$ cat config.mk
export PLATFORM = ihp-sg13g2
export DESIGN_NAME = vga_timing_unpack
export DESIGN_NICKNAME = d
export VERILOG_FILES = /design/src/rtl/vga_timing_unpack.sv
export SDC_FILE = /design/constraint.sdc
export NUM_CORES = 1
export LEC_CHECK = 0
export ABC_AREA = 1
export BUFFER_PORTS_ARGS = -buffer_cell sg13g2_buf_2
export CAP_MARGIN = 40
export CORE_UTILIZATION = 39
export CTS_CLUSTER_SIZE = 6
export DETAILED_ROUTE_END_ITERATION = 12
export PLACE_DENSITY = 0.72
export SLEW_MARGIN = 20
export SYNTH_ARGS = -nofsm -noshare
export SYNTH_HDL_FRONTEND = slang
export SYNTH_SLANG_ARGS = --single-unit
$ cat constraint.sdc
create_clock -name clk_pixel -period 1.92 [get_ports clk_pixel]
set_input_delay 0.192 -clock clk_pixel [delete_from_list [all_inputs] [get_ports clk_pixel]]
set_output_delay 0.192 -clock clk_pixel [all_outputs]
set_load 0.05 [all_outputs]
$ cat src/rtl/vga_timing_unpack.sv
// vga_timing_unpack: programmable H/V video timing generator with a
// word-to-pixel unpacker fed from a show-ahead FIFO.
// Every video output is registered one cycle behind the beam counters.
// data_rd is the only combinational (Mealy) output.
// Build option VGA_TIMING_TEST_PATTERN_EN: the FIFO path is replaced by
// vertical bars 8 clocks wide. data_rd and underflow are then tied low.
module vga_timing_unpack #(
  parameter int H_ACTIVE   = 640,
  parameter int H_FP       = 16,
  parameter int H_SYNC     = 96,
  parameter int H_BP       = 48,
  parameter int V_ACTIVE   = 480,
  parameter int V_FP       = 10,
  parameter int V_SYNC     = 2,
  parameter int V_BP       = 33,
  parameter int H_SYNC_POL = 0,
  parameter int V_SYNC_POL = 0,
  parameter int WORD_BITS  = 32,
  parameter int BPP        = 4,
  parameter int DBL_X      = 0
) (
  input  logic                 clk_pixel,
  input  logic                 reset,
  input  logic [WORD_BITS-1:0] data_in,
  input  logic                 data_valid,
  output logic                 data_rd,
  output logic [BPP-1:0]       pixel,
  output logic                 de,
  output logic                 hsync,
  output logic                 vsync,
  output logic                 frame_start,
  output logic                 underflow,
  output logic [11:0]          x,
  output logic [11:0]          y
);

  localparam int HT  = H_ACTIVE + H_FP + H_SYNC + H_BP;
  localparam int VT  = V_ACTIVE + V_FP + V_SYNC + V_BP;
  localparam int PPW = WORD_BITS / BPP;

  // Region bounds are compared in 13 bits so that a 4096-wide total with
  // a zero back porch cannot wrap a sync end bound to zero.
  localparam logic [12:0] H_ACT   = 13'(H_ACTIVE);
  localparam logic [12:0] HS_BEG  = 13'(H_ACTIVE + H_FP);
  localparam logic [12:0] HS_END  = 13'(H_ACTIVE + H_FP + H_SYNC);
  localparam logic [12:0] V_ACT   = 13'(V_ACTIVE);
  localparam logic [12:0] VS_BEG  = 13'(V_ACTIVE + V_FP);
  localparam logic [12:0] VS_END  = 13'(V_ACTIVE + V_FP + V_SYNC);
  localparam logic [11:0] HT_LAST = 12'(HT - 1);
  localparam logic [11:0] VT_LAST = 12'(VT - 1);
  localparam logic [11:0] PPW_W   = 12'(PPW);

  localparam logic HS_ON  = 1'(H_SYNC_POL);
  localparam logic HS_OFF = !HS_ON;
  localparam logic VS_ON  = 1'(V_SYNC_POL);
  localparam logic VS_OFF = !VS_ON;

  logic [11:0]    cx_q, cx_d, cy_q, cy_d;
  logic [11:0]    x_q, x_d, y_q, y_d;
  logic           de_q, de_d;
  logic           hsync_q, hsync_d;
  logic           vsync_q, vsync_d;
  logic           frame_start_q, frame_start_d;
  logic           underflow_q, underflow_d;
  logic [BPP-1:0] pixel_q, pixel_d;

  logic        active, hs_on, vs_on;
  logic        adv_ok, load_pt;
  logic [11:0] src;

  // Beam counters: cx wraps at the end of a line, cy steps on each cx wrap.
  always_comb begin
    cx_d = cx_q + 12'd1;
    cy_d = cy_q;
    if (cx_q == HT_LAST) begin
      cx_d = 12'd0;
      cy_d = (cy_q == VT_LAST) ? 12'd0 : cy_q + 12'd1;
    end
  end

  // Region decode and load-point detection from the current counter state.
  always_comb begin
    active  = ({1'b0, cx_q} < H_ACT) && ({1'b0, cy_q} < V_ACT);
    hs_on   = ({1'b0, cx_q} >= HS_BEG) && ({1'b0, cx_q} < HS_END);
    vs_on   = ({1'b0, cy_q} >= VS_BEG) && ({1'b0, cy_q} < VS_END);
    src     = (DBL_X != 0) ? {1'b0, cx_q[11:1]} : cx_q;
    // With doubling, a source pixel only advances on its first (even) clock.
    adv_ok  = (DBL_X == 0) || !cx_q[0];
    load_pt = active && adv_ok && ((src % PPW_W) == 12'd0);
  end

  // Timing outputs: a one-cycle-delayed copy of the decoded counter state.
  always_comb begin
    de_d          = active;
    x_d           = cx_q;
    y_d           = cy_q;
    frame_start_d = (cx_q == 12'd0) && (cy_q == 12'd0);
    hsync_d       = hs_on ? HS_ON : HS_OFF;
    vsync_d       = vs_on ? VS_ON : VS_OFF;
  end

`ifdef VGA_TIMING_TEST_PATTERN_EN
  // FIFO inputs have no consumer in pattern mode.
  logic unused_fifo;
  assign unused_fifo = ^{data_in, data_valid, load_pt};
  assign data_rd     = 1'b0;

  // Vertical bars: bar index is cx/8, shown only in the active region.
  always_comb pixel_d = active ? cx_q[BPP+2:3] : '0;

  // No FIFO, so nothing can underflow.
  always_comb underflow_d = 1'b0;
`else
  logic [WORD_BITS-1:0] sr_q, sr_d, word;

  // Pop only at a load point with data present; held low during reset.
  assign data_rd = !reset && load_pt && data_valid;

  // Unpacker: a load emits field 0 at once and keeps the remaining fields
  // in sr. Later source pixels shift the next field out. The odd clock of a
  // doubled pixel repeats the pixel already on the output.
  always_comb begin
    word        = data_valid ? data_in : '0;
    sr_d        = sr_q;
    pixel_d     = '0;
    underflow_d = underflow_q;
    if (frame_start_d) underflow_d = 1'b0;
    if (load_pt) begin
      pixel_d = word[BPP-1:0];
      sr_d    = word >> BPP;
      if (!data_valid) underflow_d = 1'b1;
    end else if (active) begin
      if (adv_ok) begin
        pixel_d = sr_q[BPP-1:0];
        sr_d    = sr_q >> BPP;
      end else begin
        pixel_d = pixel_q;
      end
    end
  end

  // Shift register holding the not-yet-shown fields of the current word.
  always_ff @(posedge clk_pixel or posedge reset) begin
    if (reset) sr_q <= '0;
    else       sr_q <= sr_d;
  end
`endif

  // State and output registers; reset drives every output immediately.
  always_ff @(posedge clk_pixel or posedge reset) begin
    if (reset) begin
      cx_q          <= 12'd0;
      cy_q          <= 12'd0;
      x_q           <= 12'd0;
      y_q           <= 12'd0;
      de_q          <= 1'b0;
      hsync_q       <= HS_OFF;
      vsync_q       <= VS_OFF;
      frame_start_q <= 1'b0;
      underflow_q   <= 1'b0;
      pixel_q       <= '0;
    end else begin
      cx_q          <= cx_d;
      cy_q          <= cy_d;
      x_q           <= x_d;
      y_q           <= y_d;
      de_q          <= de_d;
      hsync_q       <= hsync_d;
      vsync_q       <= vsync_d;
      frame_start_q <= frame_start_d;
      underflow_q   <= underflow_d;
      pixel_q       <= pixel_d;
    end
  end

  assign pixel       = pixel_q;
  assign de          = de_q;
  assign hsync       = hsync_q;
  assign vsync       = vsync_q;
  assign frame_start = frame_start_q;
  assign underflow   = underflow_q;
  assign x           = x_q;
  assign y           = y_q;

endmodule

==> impl_metrics.json, run 1 <==
{
  "status": "finished with violations",
  "violations": "fanout limit",
  "regArea_um2": 4160,
  "synth_area_um2": 6440,
  "whs_ps": 31.9,
  "start_kind": "register",
  "grt_pass1_vias": 2840,
  "drive_gt1_frac": 0.203,
  "cap_viol_max_count": 0,
  "drt_pass1_iterations": 4,
  "yosys_most_used_dff": "dfrbpq_1",
  "clk_path_buf_depth": 2,
  "cts.sinks": 85,
  "required_ps": 1730,
  "numPortBuffers": 68,
  "cts_hold_buf": 0,
  "synth_most_common_cell": "dfrbpq_1",
  "skew_ps": 3.60,
  "synth_comb_area_leader": "simple AND/OR/NAND/NOR gates",
  "path_class": "register to output pin",
  "min_period_over_period": 0.910,
  "cp_slowest_cell": "nor2b_1",
  "wl_metal3_um": 5170,
  "clkPwrFrac": 0.304,
  "nWellTaps": 0,
  "crit_path_end_kind": "output pin",
  "fmax_mhz": 572,
  "p_seq_frac": 0.671,
  "cts_tree": "done",
  "drcViolationCount": 0,
  "synth_xor_xnor_area_share": 0.0271,
  "die_x_um": 163,
  "die-area_um2": 26700,
  "hold_class": "primary input to register",
  "drtIter0Drc": 189,
  "worst_pin_slew_ps": 307,
  "startpoint": "cx_q[10]",
  "htree_levels": 4,
  "max_stage_delay_ps": 290,
  "power.density_nw_per_um2": 474,
  "path_clk_slew_ps": 30,
  "synth_cell_type_count": 25,
  "grt_usage": 0.0595,
  "synth_compound_area_frac": 0.0941,
  "area_growth_pct": 17.9,
  "n_fill_cell": 928,
  "intPower_mw": 3.09,
  "grt_pass1_wl_um": 17800,
  "p_sw_uw": 513,
  "arrival_ps": 1560,
  "synth-seq-cells": 85,
  "wl_metal4_um": 144,
  "ys_warn_count": 1,
  "via_count": 2675,
  "path_common_cell": "nor2_1",
  "p_comb_frac": 0.025,
  "gp_congestion": 0.478,
  "peakVddDrop_v": 0.00465,
  "crit_chain": "nor2_2 > nand2_1 > nor2_1 > nand3_1 > nor2b_1 > nand2_2 > nor2_1 > buf_2",
  "final_hold_viol_count": 0,
  "synth_top_cell_by_area": "dfrbpq_1",
  "core_area_um2": 16000,
  "reg2reg_slack_ps": 470,
  "final-setup-viol-count": 0,
  "fin_area_um2": 7590,
  "synth_top_area_share": 0.647,
  "synth_commonest_cells": "dfrbpq_1, a21oi_1, nor2_1",
  "report.final.slew_viol_count": 0,
  "postCtsSetupRepairBufs": 0,
  "grt.overflow.total": 0,
  "critPathMaxFanout": 8,
  "ioPinCount": 69,
  "syn_avg_cell_area_um2": 18.4,
  "multi_input_area_um2": 1930,
  "start_util": 0.403,
  "rows": 33,
  "drt_wl_total_um": 11300,
  "ff2ff_path_depth": 8,
  "wire_per_inst_um": 24.4,
  "dpl.hpwl_um": 8820,
  "rsz0062_at_grt": "no",
  "relSlewSlack": 0.877,
  "cts_made_buffers": 17,
  "synth.net_count": 385,
  "synth_mux_area_frac": 0,
  "placed_area_um2": 7140,
  "setup_tns_ps": 0,
  "root_buffer": "buf_4",
  "nNetsFinal": 490,
  "synth_seq_area_share": 0.647,
  "regToRegStartpoint": "cx_q[10]",
  "switching_share": 0.142,
  "cts_resized": 0,
  "antenna_found_initial": 0,
  "leakage_nw": 565,
  "clkLatencyLatePin_ps": 330,
  "antenna_left": 0,
  "r2r_end": "sr_q[13]",
  "die_height_um": 163,
  "synthSimpleGateAreaFrac": 0.179,
  "postSynthCellCount": 350,
  "drv_fanout": 1,
  "period_minus_slack_ps": 1750,
  "synth.area.top_cells": "dfrbpq_1, a21oi_1, nand3_1, nor2_1, nand2_1",
  "via_per_inst": 5.77,
  "crit_path_end": "data_rd",
  "grt_max_degree": 17,
  "n_antenna_cell": 0,
  "metal2Wirelength_um": 6000
}
==> critical path: cells and delay by family (launching register included) <==
| family | cells | cell delay (ps) |
|---|---|---|
| buffers and inverters | 1 | 160 |
| flip-flops | 1 | 210 |
| AND/OR/NAND/NOR | 7 | 850 |
==> power groups by stage <==
stage	combinational [mW]	sequential (mW)	clock (mW)
floorplan	0.0391	2.45	0
global placement	0.0898	2.44	0
detailed placement	0.0909	2.44	0
CTS	0.0921	2.41	1.12
global route	0.0995	2.41	1.20
finish	0.0907	2.41	1.09
==> area by class of cell <==
class | instances | share of cell area
Sequential cell | 85 | 0.549
Multi-Input combinational cell | 217 | 0.255
Timing Repair Buffer | 101 | 0.113
Clock buffer | 17 | 0.0516
Inverter | 33 | 0.0239
Clock inverter | 11 | 0.00789
==> metrics by stage <==
step	worst slack [ps]	power, mW	utilization	instances
finish	173	3.60	0.475	464
CTS	139	3.63	0.475	464
floorplan	48.8	2.49	-	350
global route	2.40	3.71	0.475	464
detailed placement	477	2.53	0.446	436
global placement	528	2.53	0.446	436
==> sequential cells by signal, summed over array words and instances (netlist names) <==
| register | count |
|---|---|
| cx_q | 12 |
| cy_q | 12 |
| de | 1 |
| frame_start | 1 |
| hsync | 1 |
| pixel | 4 |
| sr_q | 28 |
| underflow | 1 |
| vsync | 1 |
| x | 12 |
| y | 12 |
==> routing by layer <==
layer / global-route usage / vias to the layer above / part of all wire
Metal5: 0 / - / 0
Metal1: - / 1446 / -
Metal4: 0 / 0 / 0.013
Metal3: 0.0978 / 29 / 0.46
Metal2: 0.145 / 1200 / 0.53
==> cells in the final DEF, fill, tap and decap left out, drive strengths merged <==
cell type,count
buf,118
dfrbpq,85
a21oi,52
nor2,45
inv,44
nand3,37
nand2,32
nor3,12
o21ai,11
xnor2,9
nand2b,4
nand4,4
xor2,3
nor2b,3
a22oi,2
or2,1
nor4,1
a21o,1
==> cell families after synthesis <==
logic type             after synthesis
AND/OR/NAND/NOR                    139
flip-flops                          85
AO/OA/AOI/OAI                       66
buffers and inverters               48
XOR/XNOR                            12
==> how the worst min path moves through the flow <==
stage	startpoint	endpoint	slack, ps	depth (start not counted)
3_3_place_gp	cx_q[7]	x[7]	210	0
6_report	data_in[1]	pixel[1]	30	3
5_1_grt	data_in[19]	sr_q[15]	5	3
4_1_cts	data_in[1]	pixel[1]	20	3
2_1_floorplan	cx_q[7]	x[7]	200	0
3_5_place_dp	cx_q[7]	x[7]	210	0
No activity file was read; power rests on OpenSTA's default activity.
==> inputs of run 2 (changes only) <==
Settings changed: ABC_AREA 1 to 0, CAP_MARGIN 40 to 20.
==> impl_metrics.json, run 2 <==
{
  "fin_ws_ps": 204,
  "drcViolationCount": 0,
  "root_buffer": "buf_4",
  "largest_reg_flops": 28,
  "nWellTaps": 0,
  "synthSimpleGateAreaFrac": 0.192,
  "nNetsFinal": 477,
  "worst_pin_slew_ps": 385,
  "top_register": "sr_q",
  "final-setup-viol-count": 0,
  "antenna_left": 0,
  "die-area_um2": 27700,
  "crit_chain": "nor3_1 > nand4_1 > inv_1 > and4_1 > buf_2",
  "leakage_nw": 602,
  "core_area_um2": 16800,
  "final_cells": 451,
  "report.final.slew_viol_count": 0,
  "start_util": 0.401,
  "clk_path_buf_depth": 2,
  "period_minus_slack_ps": 1720,
  "cts_hold_buf": 0,
  "synth_seq_area_share": 0.619,
  "drive_gt1_frac": 0.220,
  "gp_congestion": 0.516,
  "layout_commonest_cell": "dfrbpq_1",
  "post-place-cells": 423,
  "dp_worst_setup_slack_ps": 477,
  "synth_commonest_cells": "dfrbpq_1, nand3_1, nand2_1",
  "crit_path_end_kind": "output pin",
  "drt_pass1_iterations": 4,
  "switching_share": 0.144,
  "htree_levels": 4,
  "skew_ps": 3.31,
  "synth_area_um2": 6720,
  "synth.net_count": 370,
  "max_stage_delay_ps": 310,
  "cts_resized": 0,
  "synth.area.top_cells": "dfrbpq_1, nand3_1, a21o_1, nand2_1, a21oi_1",
  "n_fill_cell": 967,
  "postSynthCellCount": 335,
  "critPathMaxFanout": 5,
  "synth_xor_xnor_area_share": 0.0410,
  "intPower_mw": 3.09,
  "synth_comb_area_leader": "simple AND/OR/NAND/NOR gates",
  "die_x_um": 166,
  "die_height_um": 166,
  "wire_per_inst_um": 26.0,
  "multi_input_area_um2": 2230,
  "antenna_found_initial": 0,
  "setup_tns_ps": 0,
  "ioPinCount": 69,
  "drtIter0Drc": 153,
  "synth_top_cell_by_area": "dfrbpq_1",
  "start_kind": "register",
  "fin_area_um2": 7860,
  "drv_fanout": 1,
  "power.density_nw_per_um2": 459,
  "cp_slowest_cell": "nand4_1",
  "synth_mux_area_frac": 0,
  "layout_common_cells": "dfrbpq_1, buf_2, nand3_1, nand2_1, buf_1",
  "grt_pass1_wl_um": 18400,
  "n_antenna_cell": 0,
  "final_hold_viol_count": 0,
  "area_growth_pct": 17.0,
  "cap_viol_max_count": 0,
  "clkPwrFrac": 0.304,
  "cts.sinks": 85,
  "via_count": 2780,
  "fmax_mhz": 583,
  "arrival_ps": 1520,
  "syn_avg_cell_area_um2": 20.1,
  "whs_ps": 38.3,
  "path_delay_family": "simple AND/OR/NAND/NOR gates",
  "min_period_over_period": 0.894,
  "synth_cell_type_count": 26,
  "p_comb_frac": 0.027,
  "path_clk_slew_ps": 30,
  "p_total_mw": 3.61,
  "hold_class": "primary input to register",
  "regArea_um2": 4160,
  "via_per_inst": 6.16,
  "grt_max_degree": 17,
  "ys_warn_count": 1,
  "cts_tree": "done",
  "p_seq_frac": 0.669,
  "clkLatencyLatePin_ps": 340,
  "relSlewSlack": 0.846,
  "yosys_most_used_dff": "dfrbpq_1",
  "synth-seq-cells": 85,
  "rsz0062_at_grt": "no",
  "status": "finished with violations",
  "synth_top_area_share": 0.619,
  "crit_buf_inv": 2,
  "synth_most_common_cell": "dfrbpq_1",
  "grt_usage": 0.0584,
  "violations": "fanout limit",
  "synth_compound_area_frac": 0.0985,
  "peakVddDrop_v": 0.00594,
  "dpl.hpwl_um": 9130,
  "placed_area_um2": 7410,
  "required_ps": 1730,
  "path_class": "register to output pin",
  "p_sw_uw": 518,
  "cts_made_buffers": 17,
  "final_util": 0.469,
  "grt_pass1_vias": 2809,
  "rows": 34,
  "drt_wl_total_um": 11700,
  "numPortBuffers": 68,
  "grt.overflow.total": 0,
  "postCtsSetupRepairBufs": 0
}
run 2: cell types whose count changed in the layout (fill, tap and decap cells not counted), moves of 4 or more:
| cell | change |
|---|---|
| a21o_1 | +23 |
| buf_1 | +7 |
| nor2_1 | -35 |
| nand3_1 | +6 |
| inv_1 | -22 |
| a21oi_1 | -24 |
| nand4_1 | +6 |
| and4_1 | +4 |
| nor4_2 | +5 |
| nand2_1 | +10 |
| xnor2_1 | +4 |
run 2: worst min-delay path, cell delays in order:
cell	delay [ps]
buf_2	60
nand3_1	40
o21ai_1	50
run 2: power by group through the flow:
stage                     Clock, mW  Combinational [mW]  Sequential, mW
after CTS                      1.12              0.0994            2.41
after global routing           1.19               0.108            2.41
final                          1.10              0.0985            2.41
after global placement            0              0.0969            2.44
after detailed placement          0              0.0988            2.44
after floorplan                   0              0.0452            2.44
run 2: area by class of cell:
class / instances / area share
inverter: 11 / 0.00784
sequential: 85 / 0.530
multi-input combinational: 216 / 0.283
clock buffer: 17 / 0.0498
timing repair buffer: 111 / 0.122
clock inverter: 11 / 0.00761
run 2: cells by family (layout without fill, tap and decap cells):
kind of cell	Yosys count	after routing
AO/OA/AOI/OAI	63	63
XOR/XNOR	19	19
buffers and inverters	34	150
flip-flops	85	85
AND/OR/NAND/NOR	134	134
run 2: path summary, 6_finish.rpt:
check	cells past startpoint	slack (ps)	start	end
max in group asynchronous	5	1120	reset	sr_q[13]
max reg2reg	7	430	cy_q[6]	sr_q[16]
max	5	200	cy_q[11]	data_rd
min in group asynchronous	2	110	reset	vsync
min	3	40	data_in[31]	sr_q[27]
min reg2reg	0	250	cx_q[11]	x[11]
run 2: per-layer routing:
layer,part of all wire,routed length (um),global-route usage
Metal5,0,0,0
Metal4,0.019,227,0
Metal3,0.42,4930,0.0861
Metal2,0.56,6560,0.156
==> inputs of run 3 (changes only) <==
Settings changed: REMOVE_ABC_BUFFERS from default to 1.
==> impl_metrics.json, run 3 (same netlist as run 2, synthesis figures left out) <==
{
  "die_height_um": 166,
  "p_sw_uw": 508,
  "relSlewSlack": 0.836,
  "nWellTaps": 0,
  "switching_share": 0.141,
  "power.density_nw_per_um2": 456,
  "path_clk_slew_ps": 40,
  "start_kind": "register",
  "hold_class": "primary input to register",
  "grt_pass1_vias": 2813,
  "fmax_mhz": 623,
  "path_class": "register to output pin",
  "max_stage_delay_ps": 270,
  "holdPathStages": 3,
  "clkPwrFrac": 0.303,
  "grt_pass1_wl_um": 18200,
  "p_comb_frac": 0.027,
  "n_fill_cell": 967,
  "postCtsSetupRepairBufs": 0,
  "largest_reg_flops": 28,
  "area_growth_pct": 17.3,
  "gp_congestion": 0.515,
  "violations": "fanout limit",
  "start_util": 0.401,
  "startpoint": "cy_q[10]",
  "required_ps": 1730,
  "layout_commonest_cell": "dfrbpq_1",
  "ioPinCount": 69,
  "clkLatencyLatePin_ps": 330,
  "antenna_found_initial": 0,
  "drt_pass1_iterations": 4,
  "cts_hold_buf": 0,
  "cts_tree": "done",
  "crit_path_end_kind": "output pin",
  "root_buffer": "buf_4",
  "reg2reg_slack_ps": 510,
  "intPower_mw": 3.09,
  "antenna_left": 0,
  "status": "finished with violations",
  "core_area_um2": 16800,
  "wire_per_inst_um": 25.1,
  "p_total_mw": 3.60,
  "drv_fanout": 1,
  "drtIter0Drc": 134,
  "min_period_over_period": 0.835,
  "arrival_ps": 1410,
  "htree_levels": 4,
  "grt_usage": 0.0578,
  "cap_viol_max_count": 0,
  "die_x_um": 166,
  "crit_path_end": "data_rd",
  "cts_resized": 0,
  "dpl.hpwl_um": 8920,
  "final_hold_viol_count": 0,
  "rsz0062_at_grt": "no",
  "grt.overflow.total": 0,
  "drcViolationCount": 0,
  "clk_path_buf_depth": 2,
  "via_per_inst": 6.10,
  "drive_gt1_frac": 0.212,
  "via_count": 2788,
  "cts_made_buffers": 17,
  "whs_ps": 34.8,
  "rows": 34,
  "nNetsFinal": 483,
  "r2r_end": "cy_q[8]",
  "grt_max_degree": 17,
  "leakage_nw": 599,
  "cts.sinks": 85,
  "top_register": "sr_q",
  "layout_common_cells": "dfrbpq_1, buf_2, buf_1, nand3_1, nand2_1",
  "cp_slowest_cell": "nand4_1",
  "p_seq_frac": 0.670,
  "regToRegStartpoint": "cx_q[6]",
  "n_antenna_cell": 0,
  "peakVddDrop_v": 0.0102,
  "ff2ff_path_depth": 5,
  "period_minus_slack_ps": 1600,
  "worst_pin_slew_ps": 411,
  "critPathMaxFanout": 5,
  "final-setup-viol-count": 0,
  "drt_wl_total_um": 11500,
  "report.final.slew_viol_count": 0,
  "die-area_um2": 27700,
  "crit_chain": "nor3_1 > nand4_1 > inv_1 > and4_1 > buf_2",
  "skew_ps": 5.02,
  "numPortBuffers": 68
}
## run 3: cell types whose count changed in the layout (fill, tap and decap cells not counted), sizes merged
cell | previous run | this run
buf | 128 | 134
## run 3: final cells by class
type                            count  area [um^2]  area share
Clock buffer                       17          392      0.0497
Clock inverter                     11         59.9     0.00759
Inverter                           11         59.9     0.00759
Multi-Input combinational cell    216         2230       0.283
Sequential cell                    85         4160       0.528
Timing Repair Buffer              117          980       0.124
## run 3: critical path: cells and delay by family, from the launching register on
| kind | cells | cell delay [ps] |
|---|---|---|
| simple gates | 3 | 630 |
| flops | 1 | 220 |
| buf+inv | 2 | 230 |
## run 3: worst min path at each step
stage / from / to / slack (ps)
after global placement: cx_q[11] / x[11] / 230
after detailed placement: cy_q[11] / y[11] / 240
after global routing: data_in[28] / sr_q[24] / 10
after CTS: data_in[28] / sr_q[24] / 20
after floorplan: cx_q[11] / x[11] / 220
final: data_in[28] / sr_q[24] / 30
## run 3: stage by stage
stage	util	cells	setup TNS [ps]	instance area, um^2	worst slack [ps]
after floorplan	-	312	-12160	6450	-565
after global placement	0.442	427	0	7420	533
after detailed placement	0.443	429	0	7430	537
after CTS	0.470	457	0	7880	283
after global routing	0.470	457	0	7880	171
final	0.470	457	0	7880	316
## run 3: per-layer routing
layer   wire [um]  track usage  vias to the layer above
Metal3       4790       0.0865                       32
Metal2       6570        0.152                     1270
Metal4        116            0                        0
Metal5          0            0                        -
Metal1          -            -                     1486
## run 3: power groups by stage
| stage | sequential [mW] | combinational [mW] | clock, mW |
|---|---|---|---|
| global placement | 2.44 | 0.0941 | 0 |
| CTS | 2.41 | 0.0971 | 1.12 |
| finish | 2.41 | 0.0960 | 1.09 |
| floorplan | 2.45 | 0.0396 | 0 |
| detailed placement | 2.44 | 0.0968 | 0 |
| global route | 2.41 | 0.106 | 1.18 |
